<file path="config.mk">
export PLATFORM = asap7
export DESIGN_NAME = channel_scan_sequencer
export DESIGN_NICKNAME = d
export VERILOG_FILES = /design/src/rtl/channel_scan_sequencer_pkg.sv /design/src/rtl/channel_scan_sequencer_rr_next_channel.sv /design/src/rtl/channel_scan_sequencer.sv
export SDC_FILE = /design/constraint.sdc
export NUM_CORES = 1
export LEC_CHECK = 0
export ABC_AREA = 1
export BUFFER_PORTS_ARGS = -buffer_cell BUFx2_ASAP7_75t_R
export CAP_MARGIN = 40
export CORE_AREA = 0.5 0.5 6.2 6.4
export CORNER = BC
export DETAILED_ROUTE_END_ITERATION = 10
export DIE_AREA = 0 0 6.7 6.9
export PLACE_DENSITY = 0.87
export SYNTH_ARGS = -nofsm -noshare
export SYNTH_HDL_FRONTEND = slang
export SYNTH_HIERARCHICAL = 1
export SYNTH_MINIMUM_KEEP_SIZE = 0
export SYNTH_SLANG_ARGS = --single-unit
</file>
<file path="constraint.sdc">
# times in ps, capacitances in fF
create_clock -name clk -period 900 [get_ports clk]
set_clock_uncertainty 10 [all_clocks]
set_input_delay 135 -clock clk [delete_from_list [all_inputs] [get_ports clk]]
set_output_delay 135 -clock clk [all_outputs]
set_load 2 [all_outputs]
</file>
<file path="src/rtl/channel_scan_sequencer_pkg.sv">
// rtl/channel_scan_sequencer_pkg.sv - shared state encodings and constants for the channel scan sequencer
// Contents: scan_state_e (IDLE/BLANK/DWELL), NUM_CH, cnt_width() slot-counter sizing helper.
package channel_scan_sequencer_pkg;

  typedef enum logic [1:0] {
    IDLE  = 2'd0,
    BLANK = 2'd1,
    DWELL = 2'd2
  } scan_state_e;

  localparam int NUM_CH = 4;

  // Counter must hold the largest terminal count of either phase.
  function automatic int cnt_width(input int dwell, input int blank);
    int m;
    m = (dwell > blank) ? dwell : blank;
    return (m < 1) ? 1 : $clog2(m + 1);
  endfunction

endpackage

</file>
<file path="src/rtl/channel_scan_sequencer_rr_next_channel.sv">
// rtl/channel_scan_sequencer_rr_next_channel.sv - combinational round-robin next-channel search
// Ports:
//   cur   [1:0] in  - current channel; search starts at cur+1 and wraps
//   mask  [3:0] in  - participating channels
//   nxt   [1:0] out - next set bit after cur (cur itself only if it is the sole set bit)
//   valid       out - mask has at least one set bit
module rr_next_channel
  import channel_scan_sequencer_pkg::*;
(
  input  logic [1:0] cur,
  input  logic [3:0] mask,
  output logic [1:0] nxt,
  output logic       valid
);

  logic [1:0] idx;

  // Walk from farthest (cur+4 == cur) to nearest (cur+1) so the nearest hit wins.
  always_comb begin
    nxt   = cur;
    valid = 1'b0;
    idx   = 2'd0;
    for (int k = NUM_CH; k >= 1; k--) begin
      idx = cur + 2'(k);
      if (mask[idx]) begin
        nxt   = idx;
        valid = 1'b1;
      end
    end
  end

endmodule

</file>
<file path="src/rtl/channel_scan_sequencer.sv">
// rtl/channel_scan_sequencer.sv - round-robin channel scan sequencer driving a 1-to-4 demux
// Ports:
//   clk            in  - clock, rising edge
//   rst_n          in  - asynchronous active-low reset
//   run            in  - 1 = sequence channels, 0 = stop
//   ch_mask  [3:0] in  - channels taking part in the scan
//   sel      [1:0] out - demux channel select (registered)
//   enable         out - demux enable (registered)
//   slot_start     out - pulse on first enabled cycle of each slot (registered)
//   busy           out - state is not IDLE (registered)
module channel_scan_sequencer
  import channel_scan_sequencer_pkg::*;
#(
  parameter int DWELL_CYCLES = 1000,
  parameter int BLANK_CYCLES = 4
) (
  input  logic       clk,
  input  logic       rst_n,
  input  logic       run,
  input  logic [3:0] ch_mask,
  output logic [1:0] sel,
  output logic       enable,
  output logic       slot_start,
  output logic       busy
);

  localparam int CNT_W = cnt_width(DWELL_CYCLES, BLANK_CYCLES);
  localparam logic [CNT_W-1:0] DWELL_LAST = CNT_W'(DWELL_CYCLES - 1);
  localparam logic [CNT_W-1:0] BLANK_LAST = CNT_W'((BLANK_CYCLES > 0) ? BLANK_CYCLES - 1 : 0);
  // With no blanking a slot begins directly in DWELL.
  localparam scan_state_e SLOT_ENTRY = (BLANK_CYCLES > 0) ? BLANK : DWELL;
  localparam logic ENTRY_IS_DWELL = (BLANK_CYCLES > 0) ? 1'b0 : 1'b1;

  scan_state_e      state_q, state_d;
  logic [CNT_W-1:0] cnt_q, cnt_d;
  logic [1:0]       sel_q, sel_d;
  logic             en_q, ss_q, ss_d, busy_q;
  logic [1:0]       rr_cur;
  logic [1:0]       rr_nxt;
  logic             rr_valid;

  // From IDLE, searching after channel 3 yields the lowest set bit.
  assign rr_cur = (state_q == IDLE) ? 2'd3 : sel_q;

  rr_next_channel u_rr (
    .cur   (rr_cur),
    .mask  (ch_mask),
    .nxt   (rr_nxt),
    .valid (rr_valid)
  );

  always_comb begin
    state_d = state_q;
    cnt_d   = cnt_q;
    sel_d   = sel_q;
    ss_d    = 1'b0;
    case (state_q)
      IDLE: begin
        if (run && rr_valid) begin
          sel_d   = rr_nxt;
          state_d = SLOT_ENTRY;
          cnt_d   = '0;
          ss_d    = ENTRY_IS_DWELL;
        end
      end
      BLANK: begin
        if (!run) begin
          state_d = IDLE;
          cnt_d   = '0;
        end else if (cnt_q == BLANK_LAST) begin
          state_d = DWELL;
          cnt_d   = '0;
          ss_d    = 1'b1;
        end else begin
          cnt_d = cnt_q + CNT_W'(1);
        end
      end
      DWELL: begin
        if (!run) begin
          state_d = IDLE;
          cnt_d   = '0;
        end else if (cnt_q == DWELL_LAST) begin
          // Slot boundary: ch_mask is only looked at here and on IDLE exit.
          cnt_d = '0;
          if (rr_valid) begin
            sel_d   = rr_nxt;
            state_d = SLOT_ENTRY;
            ss_d    = ENTRY_IS_DWELL;
          end else begin
            state_d = IDLE;
          end
        end else begin
          cnt_d = cnt_q + CNT_W'(1);
        end
      end
      default: begin
        state_d = IDLE;
        cnt_d   = '0;
      end
    endcase
  end

  // Outputs are registered from the next state so they line up with state_q.
  always_ff @(posedge clk or negedge rst_n) begin
    if (!rst_n) begin
      state_q <= IDLE;
      cnt_q   <= '0;
      sel_q   <= 2'd0;
      en_q    <= 1'b0;
      ss_q    <= 1'b0;
      busy_q  <= 1'b0;
    end else begin
      state_q <= state_d;
      cnt_q   <= cnt_d;
      sel_q   <= sel_d;
      en_q    <= (state_d == DWELL);
      ss_q    <= ss_d;
      busy_q  <= (state_d != IDLE);
    end
  end

  assign sel        = sel_q;
  assign enable     = en_q;
  assign slot_start = ss_q;
  assign busy       = busy_q;

endmodule

</file>
<file path="asap7_excerpts/config.mk">
# Some lines of asap7/config.mk
# A value set with ?= is a default, which the design's own settings replace.
export DONT_USE_CELLS          = *x1p*_ASAP7* *xp*_ASAP7*
export DONT_USE_CELLS          += SDF* ICG*
export MIN_ROUTING_LAYER       ?= M2
export MIN_CLK_ROUTING_LAYER   ?= M4
export MAX_ROUTING_LAYER       ?= M7
</file>
<file path="asap7_excerpts/tech.lef">
# Some lines of asap7/lef/asap7_tech_1x_201209.lef
LAYER M1
  TYPE ROUTING ;
  DIRECTION VERTICAL ;
  PITCH 0.036 ;
  WIDTH 0.018 ;
END M1
LAYER M2
  TYPE ROUTING ;
  DIRECTION HORIZONTAL ;
  WIDTH 0.018 ;
  PITCH 0.045 0.036 ;
END M2
LAYER M3
  TYPE ROUTING ;
  DIRECTION VERTICAL ;
  PITCH 0.036 ;
  WIDTH 0.018 ;
END M3
LAYER M4
  TYPE ROUTING ;
  DIRECTION HORIZONTAL ;
  PITCH 0.048 ;
  WIDTH 0.024 ;
END M4
LAYER M5
  TYPE ROUTING ;
  DIRECTION VERTICAL ;
  PITCH 0.048 ;
  WIDTH 0.024 ;
END M5
LAYER M6
  TYPE ROUTING ;
  DIRECTION HORIZONTAL ;
  PITCH 0.064 ;
  WIDTH 0.032 ;
END M6
LAYER M7
  TYPE ROUTING ;
  DIRECTION VERTICAL ;
  PITCH 0.064 ;
  WIDTH 0.032 ;
  TYPE ROUTING ;
  DIRECTION VERTICAL ;
END M7
# Some lines of asap7/lef/asap7sc7p5t_28_R_1x_220121a.lef
SITE asap7sc7p5t
  CLASS CORE ;
  SIZE 0.054 BY 0.270 ;
END asap7sc7p5t
</file>
<file path="asap7_excerpts/setRC.tcl">
# Some lines of asap7/setRC.tcl
# Resistance in kohm and capacitance in fF, per um of wire. Final timing uses extracted values instead.
set_layer_rc -layer M2 -resistance 4.62311E-02 -capacitance 1.84542E-01
set_layer_rc -layer M3 -resistance 3.63251E-02 -capacitance 1.53955E-01
set_layer_rc -layer M4 -resistance 2.03083E-02 -capacitance 1.89434E-01
set_layer_rc -layer M5 -resistance 1.93005E-02 -capacitance 1.71593E-01
set_layer_rc -layer M6 -resistance 1.18619E-02 -capacitance 1.76146E-01
set_layer_rc -layer M7 -resistance 1.25311E-02 -capacitance 1.47030E-01
set_wire_rc -signal -resistance 3.23151E-02 -capacitance 1.73323E-01
set_wire_rc -clock -resistance 5.13971E-02 -capacitance 1.44549E-01
</file>
<file path="asap7_excerpts/cells.lib">
/* An excerpt, not the whole library; the values are those that the flow read. It holds, for a
   selection of cell families, the type with the most instances after synthesis. It also covers part
   of the worst setup path after layout. Some of that path's arcs have their delay table, with only
   the index points near the path's slews and loads. Of an arc's conditions, only those that set its
   delay on the path are kept. All files have the units and conditions of the first. Everything else
   is left out. */
/* asap7/lib/NLDM/asap7sc7p5t_AO_RVT_FF_nldm_211120.lib.gz */
library (asap7sc7p5t_AO_RVT_FF_nldm_211120) {
  delay_model : table_lookup;
  capacitive_load_unit (1,ff);
  leakage_power_unit : "1pW";
  time_unit : "1ps";
  voltage_unit : "1V";
  input_threshold_pct_fall : 50;
  input_threshold_pct_rise : 50;
  nom_temperature : 0;
  nom_voltage : 0.77;
  output_threshold_pct_fall : 50;
  output_threshold_pct_rise : 50;
  slew_lower_threshold_pct_fall : 10;
  slew_lower_threshold_pct_rise : 10;
  slew_upper_threshold_pct_fall : 90;
  slew_upper_threshold_pct_rise : 90;
  operating_conditions (PVT_0P77V_0C) {
    process : 1;
    temperature : 0;
    voltage : 0.77;
  }
  cell (AOI21x1_ASAP7_75t_R) {
    area : 0.11664;
    leakage_power () {
      value : 80.7926;
    }
    pin (Y) {
      direction : output;
      function : "(!A1 * !B) + (!A2 * !B)";
    }
    pin (A1) {
      direction : input;
      capacitance : 1.23979;
    }
    pin (A2) {
      direction : input;
      capacitance : 1.08977;
    }
    pin (B) {
      direction : input;
      capacitance : 1.24162;
    }
  }
}
/* asap7/lib/NLDM/asap7sc7p5t_INVBUF_RVT_FF_nldm_220122.lib.gz */
library (asap7sc7p5t_INVBUF_RVT_FF_nldm_211120) {
  cell (INVx1_ASAP7_75t_R) {
    area : 0.04374;
    leakage_power () {
      value : 32.6162;
    }
    pin (Y) {
      direction : output;
      function : "!A";
    }
    pin (A) {
      direction : input;
      capacitance : 0.683716;
    }
  }
}
/* asap7/lib/NLDM/asap7sc7p5t_SIMPLE_RVT_FF_nldm_211120.lib.gz */
library (asap7sc7p5t_SIMPLE_RVT_FF_nldm_250407) {
  lu_table_template (delay_template_7x7) {
    variable_1 : input_net_transition;
    variable_2 : total_output_net_capacitance;
  }
  cell (AND2x2_ASAP7_75t_R) {
    area : 0.08748;
    pin (Y) {
      direction : output;
      function : "(A * B)";
      timing () {
        related_pin : "B";
        timing_sense : positive_unate;
        timing_type : combinational;
        cell_rise (delay_template_7x7) {
          index_1 ("10, 20");
          index_2 ("1.44, 2.88");
          values ( \
            "16.0074, 18.5079", \
            "18.674, 21.1732" \
          );
        }
      }
    }
    pin (A) {
      direction : input;
      capacitance : 0.565527;
    }
    pin (B) {
      direction : input;
      capacitance : 0.577011;
    }
  }
  cell (NAND2x1_ASAP7_75t_R) {
    area : 0.08748;
    cell_leakage_power : 73.0228;
    leakage_power () {
      value : 73.0228;
    }
    pin (Y) {
      direction : output;
      function : "(!A) + (!B)";
    }
    pin (A) {
      direction : input;
      capacitance : 1.07898;
    }
    pin (B) {
      direction : input;
      capacitance : 1.08055;
    }
  }
  cell (NAND2x2_ASAP7_75t_R) {
    area : 0.1458;
    pin (Y) {
      direction : output;
      function : "(!A) + (!B)";
      timing () {
        related_pin : "A";
        timing_sense : negative_unate;
        timing_type : combinational;
        cell_fall (delay_template_7x7) {
          index_1 ("20, 40, 80");
          index_2 ("2.88, 5.76");
          values ( \
            "9.50071, 12.9205", \
            "11.3247, 15.4334", \
            "13.1816, 18.6241" \
          );
        }
      }
    }
    pin (A) {
      direction : input;
      capacitance : 2.09909;
    }
    pin (B) {
      direction : input;
      capacitance : 2.22176;
    }
  }
  cell (NOR2x1_ASAP7_75t_R) {
    area : 0.08748;
    cell_leakage_power : 45.8729;
    leakage_power () {
      value : 45.8729;
    }
    pin (Y) {
      direction : output;
      function : "(!A * !B)";
    }
    pin (A) {
      direction : input;
      capacitance : 1.08944;
    }
    pin (B) {
      direction : input;
      capacitance : 1.10419;
    }
  }
  cell (NOR2x2_ASAP7_75t_R) {
    area : 0.1458;
    pin (Y) {
      direction : output;
      function : "(!A * !B)";
      timing () {
        related_pin : "B";
        timing_sense : negative_unate;
        timing_type : combinational;
        cell_fall (delay_template_7x7) {
          index_1 ("5, 10, 20");
          index_2 ("5.76, 11.52");
          values ( \
            "11.1926, 17.9782", \
            "12.7118, 19.545", \
            "15.7468, 22.679" \
          );
        }
      }
    }
    pin (A) {
      direction : input;
      capacitance : 2.10831;
    }
    pin (B) {
      direction : input;
      capacitance : 2.22658;
    }
  }
  cell (XOR2x2_ASAP7_75t_R) {
    area : 0.16038;
    pin (Y) {
      direction : output;
      function : "(A * !B) + (!A * B)";
      timing () {
        related_pin : "A";
        timing_sense : positive_unate;
        timing_type : combinational;
        when : "!B";
        cell_fall (delay_template_7x7) {
          index_1 ("10, 20, 40");
          index_2 ("1.44, 2.88");
          values ( \
            "20.2846, 22.86", \
            "23.4707, 26.0325", \
            "28.8609, 31.5017" \
          );
        }
      }
    }
    pin (A) {
      direction : input;
      capacitance : 0.995826;
    }
    pin (B) {
      direction : input;
      capacitance : 1.08174;
    }
  }
}
/* asap7/lib/NLDM/asap7sc7p5t_SEQ_RVT_FF_nldm_220123.lib */
library (asap7sc7p5t_SEQ_RVT_FF_nldm_220123) {
  lu_table_template (delay_template_7x7) {
    variable_1 : input_net_transition;
    variable_2 : total_output_net_capacitance;
  }
  cell (DFFASRHQNx1_ASAP7_75t_R) {
    area : 0.37908;
    leakage_power () {
      value : 190.671;
    }
    pin (QN) {
      direction : output;
      function : "IQN";
      timing () {
        related_pin : "CLK";
        timing_sense : non_unate;
        timing_type : rising_edge;
        cell_rise (delay_template_7x7) {
          index_1 ("20, 40");
          index_2 ("2.88, 5.76, 11.52");
          values ( \
            "50.5411, 60.2201, 76.7139", \
            "54.4694, 64.1477, 80.6348" \
          );
        }
      }
    }
    pin (CLK) {
      direction : input;
      capacitance : 0.503152;
    }
    pin (D) {
      direction : input;
      capacitance : 0.623429;
    }
    pin (RESETN) {
      direction : input;
      capacitance : 0.802909;
    }
    pin (SETN) {
      direction : input;
      capacitance : 1.16446;
    }
    ff (IQN,IQNN) {
      clear : "!SETN";
      clocked_on : "CLK";
      next_state : "!D";
      preset : "!RESETN";
    }
  }
}
</file>
* Use of the excerpt's cells after synthesis
** Cells by type
- NAND2x1 :: count 28, area 2.449 um2
- INVx1 :: count 24, area 1.050 um2
- NOR2x1 :: count 17, area 1.487 um2
- DFFASRHQNx1 :: count 16, area 6.065 um2
- AOI21x1 :: count 10, area 1.166 um2
- NAND2x2 :: count 6, area 0.875 um2
- XOR2x2 :: count 5, area 0.802 um2
- NOR2x2 :: count 4, area 0.583 um2
- AND2x2 :: count 3, area 0.262 um2
- types not in the excerpt (20) :: count 39, area 5.263 um2
- total :: count 152, area 20.004 um2

* Cell delays on the worst setup path of the routed design
Loads are pin plus wire capacitance. Wire resistance can move a delay away from a plain table lookup.
** Launch
- Path kind :: flip-flop to flip-flop
- Launch clock arrival :: 32.3 ps
** Arcs
- DFFASRHQNx1 :: pins CLK -> QN, transitions rise -> rise, input wire delay 0.0 ps, slew at the input 20.9 ps, output load 6.33 fF, arc delay 61.6 ps
- NAND2x2 :: pins A -> Y, transitions rise -> fall, input wire delay 0.9 ps, slew at the input 48.3 ps, output load 4.75 fF, arc delay 14.3 ps
- NAND2x1 :: pins B -> Y, transitions fall -> rise, input wire delay 0.4 ps, slew at the input 20.4 ps, output load 13.12 fF, arc delay 43.4 ps
- XNOR2x1 :: pins A -> Y, transitions rise -> rise, input wire delay 2.3 ps, slew at the input 88.1 ps, output load 3.73 fF, arc delay 34.7 ps
- OAI21x1 :: pins B -> Y, transitions rise -> fall, input wire delay 0.3 ps, slew at the input 43.9 ps, output load 2.35 fF, arc delay 18.1 ps
- NAND2x1 :: pins B -> Y, transitions fall -> rise, input wire delay 0.1 ps, slew at the input 22.5 ps, output load 1.97 fF, arc delay 15.0 ps
- OR4x1 :: pins A -> Y, transitions rise -> rise, input wire delay 0.1 ps, slew at the input 18.0 ps, output load 1.77 fF, arc delay 16.1 ps
- AND2x2 :: pins B -> Y, transitions rise -> rise, input wire delay 0.1 ps, slew at the input 13.5 ps, output load 2.31 fF, arc delay 18.4 ps
- NOR2x2 :: pins B -> Y, transitions rise -> fall, input wire delay 0.2 ps, slew at the input 11.2 ps, output load 10.39 fF, arc delay 17.6 ps
- OR3x4 :: pins A -> Y, transitions fall -> fall, input wire delay 1.1 ps, slew at the input 35.5 ps, output load 2.27 fF, arc delay 40.5 ps
- XOR2x2 :: pins A -> Y, transitions fall -> fall, input wire delay 0.1 ps, slew at the input 13.4 ps, output load 1.18 fF, arc delay 20.9 ps
- NOR2x1 :: pins B -> Y, transitions fall -> rise, input wire delay 0.1 ps, slew at the input 7.9 ps, output load 0.68 fF, arc delay 6.6 ps
** End of the path
- Arrival time :: 345.3 ps
- Required time :: 909.6 ps
- Path slack :: 564.2 ps

==> results.json <==
{
  "status": "finished clean",
  "worstHoldEndpoint": "sel[1]",
  "vias": 1230,
  "worstPathMaxFanout": 7,
  "cts-buffers-inserted": 3,
  "worstReg2RegStart": "enable",
  "ir_drop_mv": 6.39,
  "clk-insertion-delay-late_ps": 32,
  "startpoint_type": "register",
  "clk_pin_slew_ps": 21,
  "die_w_microns": 6.70,
  "num_io_pins": 12,
  "dp_hpwl_microns": 240,
  "r2r_end": "cnt_q[4]",
  "yosysSeqAreaShare_pct": 30.3,
  "tns_ps": 0,
  "yosysWarningCount": 33,
  "cpPeakStageDelay_ps": 62,
  "worst_pin_slew_ps": 88.2,
  "rsz0062_at_grt": "false",
  "synth_area_per_cell_sq_um": 0.132,
  "final_common_cell": "NAND2x1",
  "end_kind": "register",
  "yosysUniqueCellTypes": 29,
  "drv_cap": 0,
  "cts_max_level": 1,
  "drive_gt1_share_pct": 22.5,
  "reg2reg_depth": 11,
  "p_comb_share_pct": 67.7,
  "synth_cells": 152,
  "internal-power_w": 0.0000791,
  "ant_nets": 0,
  "critPathBufInv": 0,
  "globalplace.congestion": 0.497,
  "synth-compound-area-share_pct": 13.0,
  "grt_max_degree": 17,
  "crit_required_ps": 910,
  "drt_iter0_markers": 6,
  "critPathKind": "register to register",
  "grt_pass1_wl_microns": 502,
  "ctsResizeCount": 0,
  "crit_family": "simple AND/OR/NAND/NOR gates",
  "finalHoldViolCount": 0,
  "cts_sinks": 16,
  "nFillCells": 166,
  "routedWlPerCell_microns": 1.30,
  "p_total_w": 0.000164,
  "die_area_sq_um": 46.2,
  "rows": 21,
  "hold_path.class": "register to register",
  "p_clk_share_pct": 11.0,
  "cts_buffer_depth": 2,
  "min-delay-start": "sel[1]",
  "first_global_vias": 1267,
  "wl_microns": 286,
  "period_needed_ps": 336,
  "finalSetupViolations": 0,
  "via_per_inst": 5.59,
  "finalWorstSetupSlack_ps": 564,
  "arrival_ps": 345,
  "initial_core_util_pct": 62.8,
  "syn_to_final_growth_pct": 12.6,
  "seqPwrFrac_pct": 21.2,
  "coreArea_sq_um": 31.8,
  "track_usage_pct": 8.60,
  "p_per_area_mw_per_mm2": 7290,
  "mostFrequentLayoutCells": "NAND2x1, INVx1, NOR2x1",
  "drc_errors": 0,
  "grt-ovfl-total": 0,
  "num_antenna_cells": 0,
  "register_area_sq_um": 6.07,
  "p_sw_w": 0.0000850,
  "slew_viol_final": 0,
  "syn_area_sq_um": 20.0,
  "dp_slack_ps": 556,
  "max_slew_margin_pct": 72.4,
  "crit_top_cell": "NAND2x1",
  "whs_path_depth": 3,
  "dr.pass1.iters": 2,
  "cts-root-buf": "BUFx2",
  "synthSimpleGateAreaFrac_pct": 40.2,
  "whs_ps": 41.9,
  "cts_setup_buffers": 0,
  "multi_input_area_sq_um": 12.1,
  "synth_comb_area_leader": "simple AND/OR/NAND/NOR gates",
  "io_buffers": 11,
  "crit_chain": "NAND2x2, NAND2x1, XNOR2x1, OAI21x1, NAND2x1, OR4x1, AND2x2, NOR2x2, OR3x4, XOR2x2, NOR2x1",
  "synth-xor-area-share_pct": 7.43,
  "synth_seq_cells": 16,
  "fmax_mhz": 2980,
  "rrSetupSlack_ps": 564,
  "dieHeight_microns": 6.90,
  "fin_crit_sh_pct": 37.3,
  "cts_hold_buf": 0,
  "nets": 186,
  "cpMaxStageDelayCell": "DFFASRHQNx1",
  "leakage_nw": 11.3,
  "swShare_pct": 51.8,
  "synthAdderAreaFrac_pct": 0,
  "cts_tree": "done"
}
synth_stat cells (all sizes together):
| cell type | number | area, sq um |
|---|---|---|
| AND2 | 4 | 0.408 |
| AND3 | 1 | 0.0875 |
| AND4 | 1 | 0.102 |
| AO21 | 2 | 0.175 |
| AOI21 | 10 | 1.17 |
| BUF | 4 | 0.554 |
| DFFASRHQN | 16 | 6.07 |
| INV | 25 | 1.20 |
| NAND2 | 34 | 3.32 |
| NAND3 | 4 | 0.642 |
| NOR2 | 21 | 2.07 |
| NOR3 | 6 | 1.09 |
| OA21 | 1 | 0.102 |
| OAI21 | 10 | 1.17 |
| OR2 | 1 | 0.0875 |
| OR3 | 1 | 0.131 |
| OR4 | 1 | 0.102 |
| TIEHI | 1 | 0.0437 |
| XNOR2 | 2 | 0.335 |
| XOR2 | 7 | 1.15 |
routing by layer:
| metal | vias up | track usage (%) | wire length, microns |
|---|---|---|---|
| M7 | - | 0 | 0 |
| M1 | 493 | - | - |
| M6 | 0 | 0 | 0 |
| M2 | 663 | 18.2 | 96 |
| M4 | 12 | 2.08 | 23 |
| M5 | 0 | 2.18 | 4 |
| M3 | 62 | 19.2 | 162 |
worst max-delay path by stage:
stage               end  slack [ps]  startpoint  cells after the start
2_1_floorplan  cnt_q[4]         584  ch_mask[0]                     10
3_3_place_gp   cnt_q[4]         561  ch_mask[0]                     11
3_5_place_dp   cnt_q[4]         556  ch_mask[0]                     11
4_1_cts        cnt_q[4]         565      enable                     11
5_1_grt        cnt_q[4]         557      enable                     11
6_report       cnt_q[4]         564      enable                     11
power groups by stage:
stage	clock network (W)	logic, W	registers [W]
final	0.0000181	0.000111	0.0000348
after global routing	0.0000194	0.000116	0.0000353
after CTS	0.0000184	0.000112	0.0000349
after detailed placement	0	0.000112	0.0000355
after global placement	0	0.000110	0.0000353
after floorplan	0	0.000109	0.0000332
through the flow:
| step | cell area [sq um] | utilization, % | cells |
|---|---|---|---|
| floorplan | 20.7 | - | 167 |
| global placement | 22.1 | 69.5 | 216 |
| detailed placement | 22.1 | 69.5 | 216 |
| CTS | 22.5 | 70.7 | 220 |
| global route | 22.5 | 70.7 | 220 |
| finish | 22.5 | 70.7 | 220 |
worst reg2reg max path, stage delays in order (launching register included):
cell and delay, ps:
DFFASRHQNx1 62, NAND2x2 15, NAND2x1 44, XNOR2x1 37, OAI21x1 18, NAND2x1 15
OR4x1 16, AND2x2 18, NOR2x2 18, OR3x4 42, XOR2x2 21, NOR2x1 7
state kept, by name (all words and copies together), names as in the netlist:
name,cells
cnt_q,10
sel,2
busy,1
enable,1
slot_start,1
state_q,1
final cells by class:
class	instances	share of cell area, %
clock buffers	4	1.75
inverters	25	5.31
multi-input cells	106	53.9
flip-flops and latches	16	26.9
well taps	42	5.44
tie cells	16	3.11
repair buffers	11	3.56
logic make-up (layout without fill, tap and decap cells):
logic type | count (synthesis) | after routing
AO/OA/AOI/OAI | 23 | 23
XOR/XNOR | 9 | 9
buffers and inverters | 29 | 40
flip-flops | 16 | 16
other | 1 | 16
AND/OR/NAND/NOR | 74 | 74
Note: power is estimated with default switching activity, not from simulation.
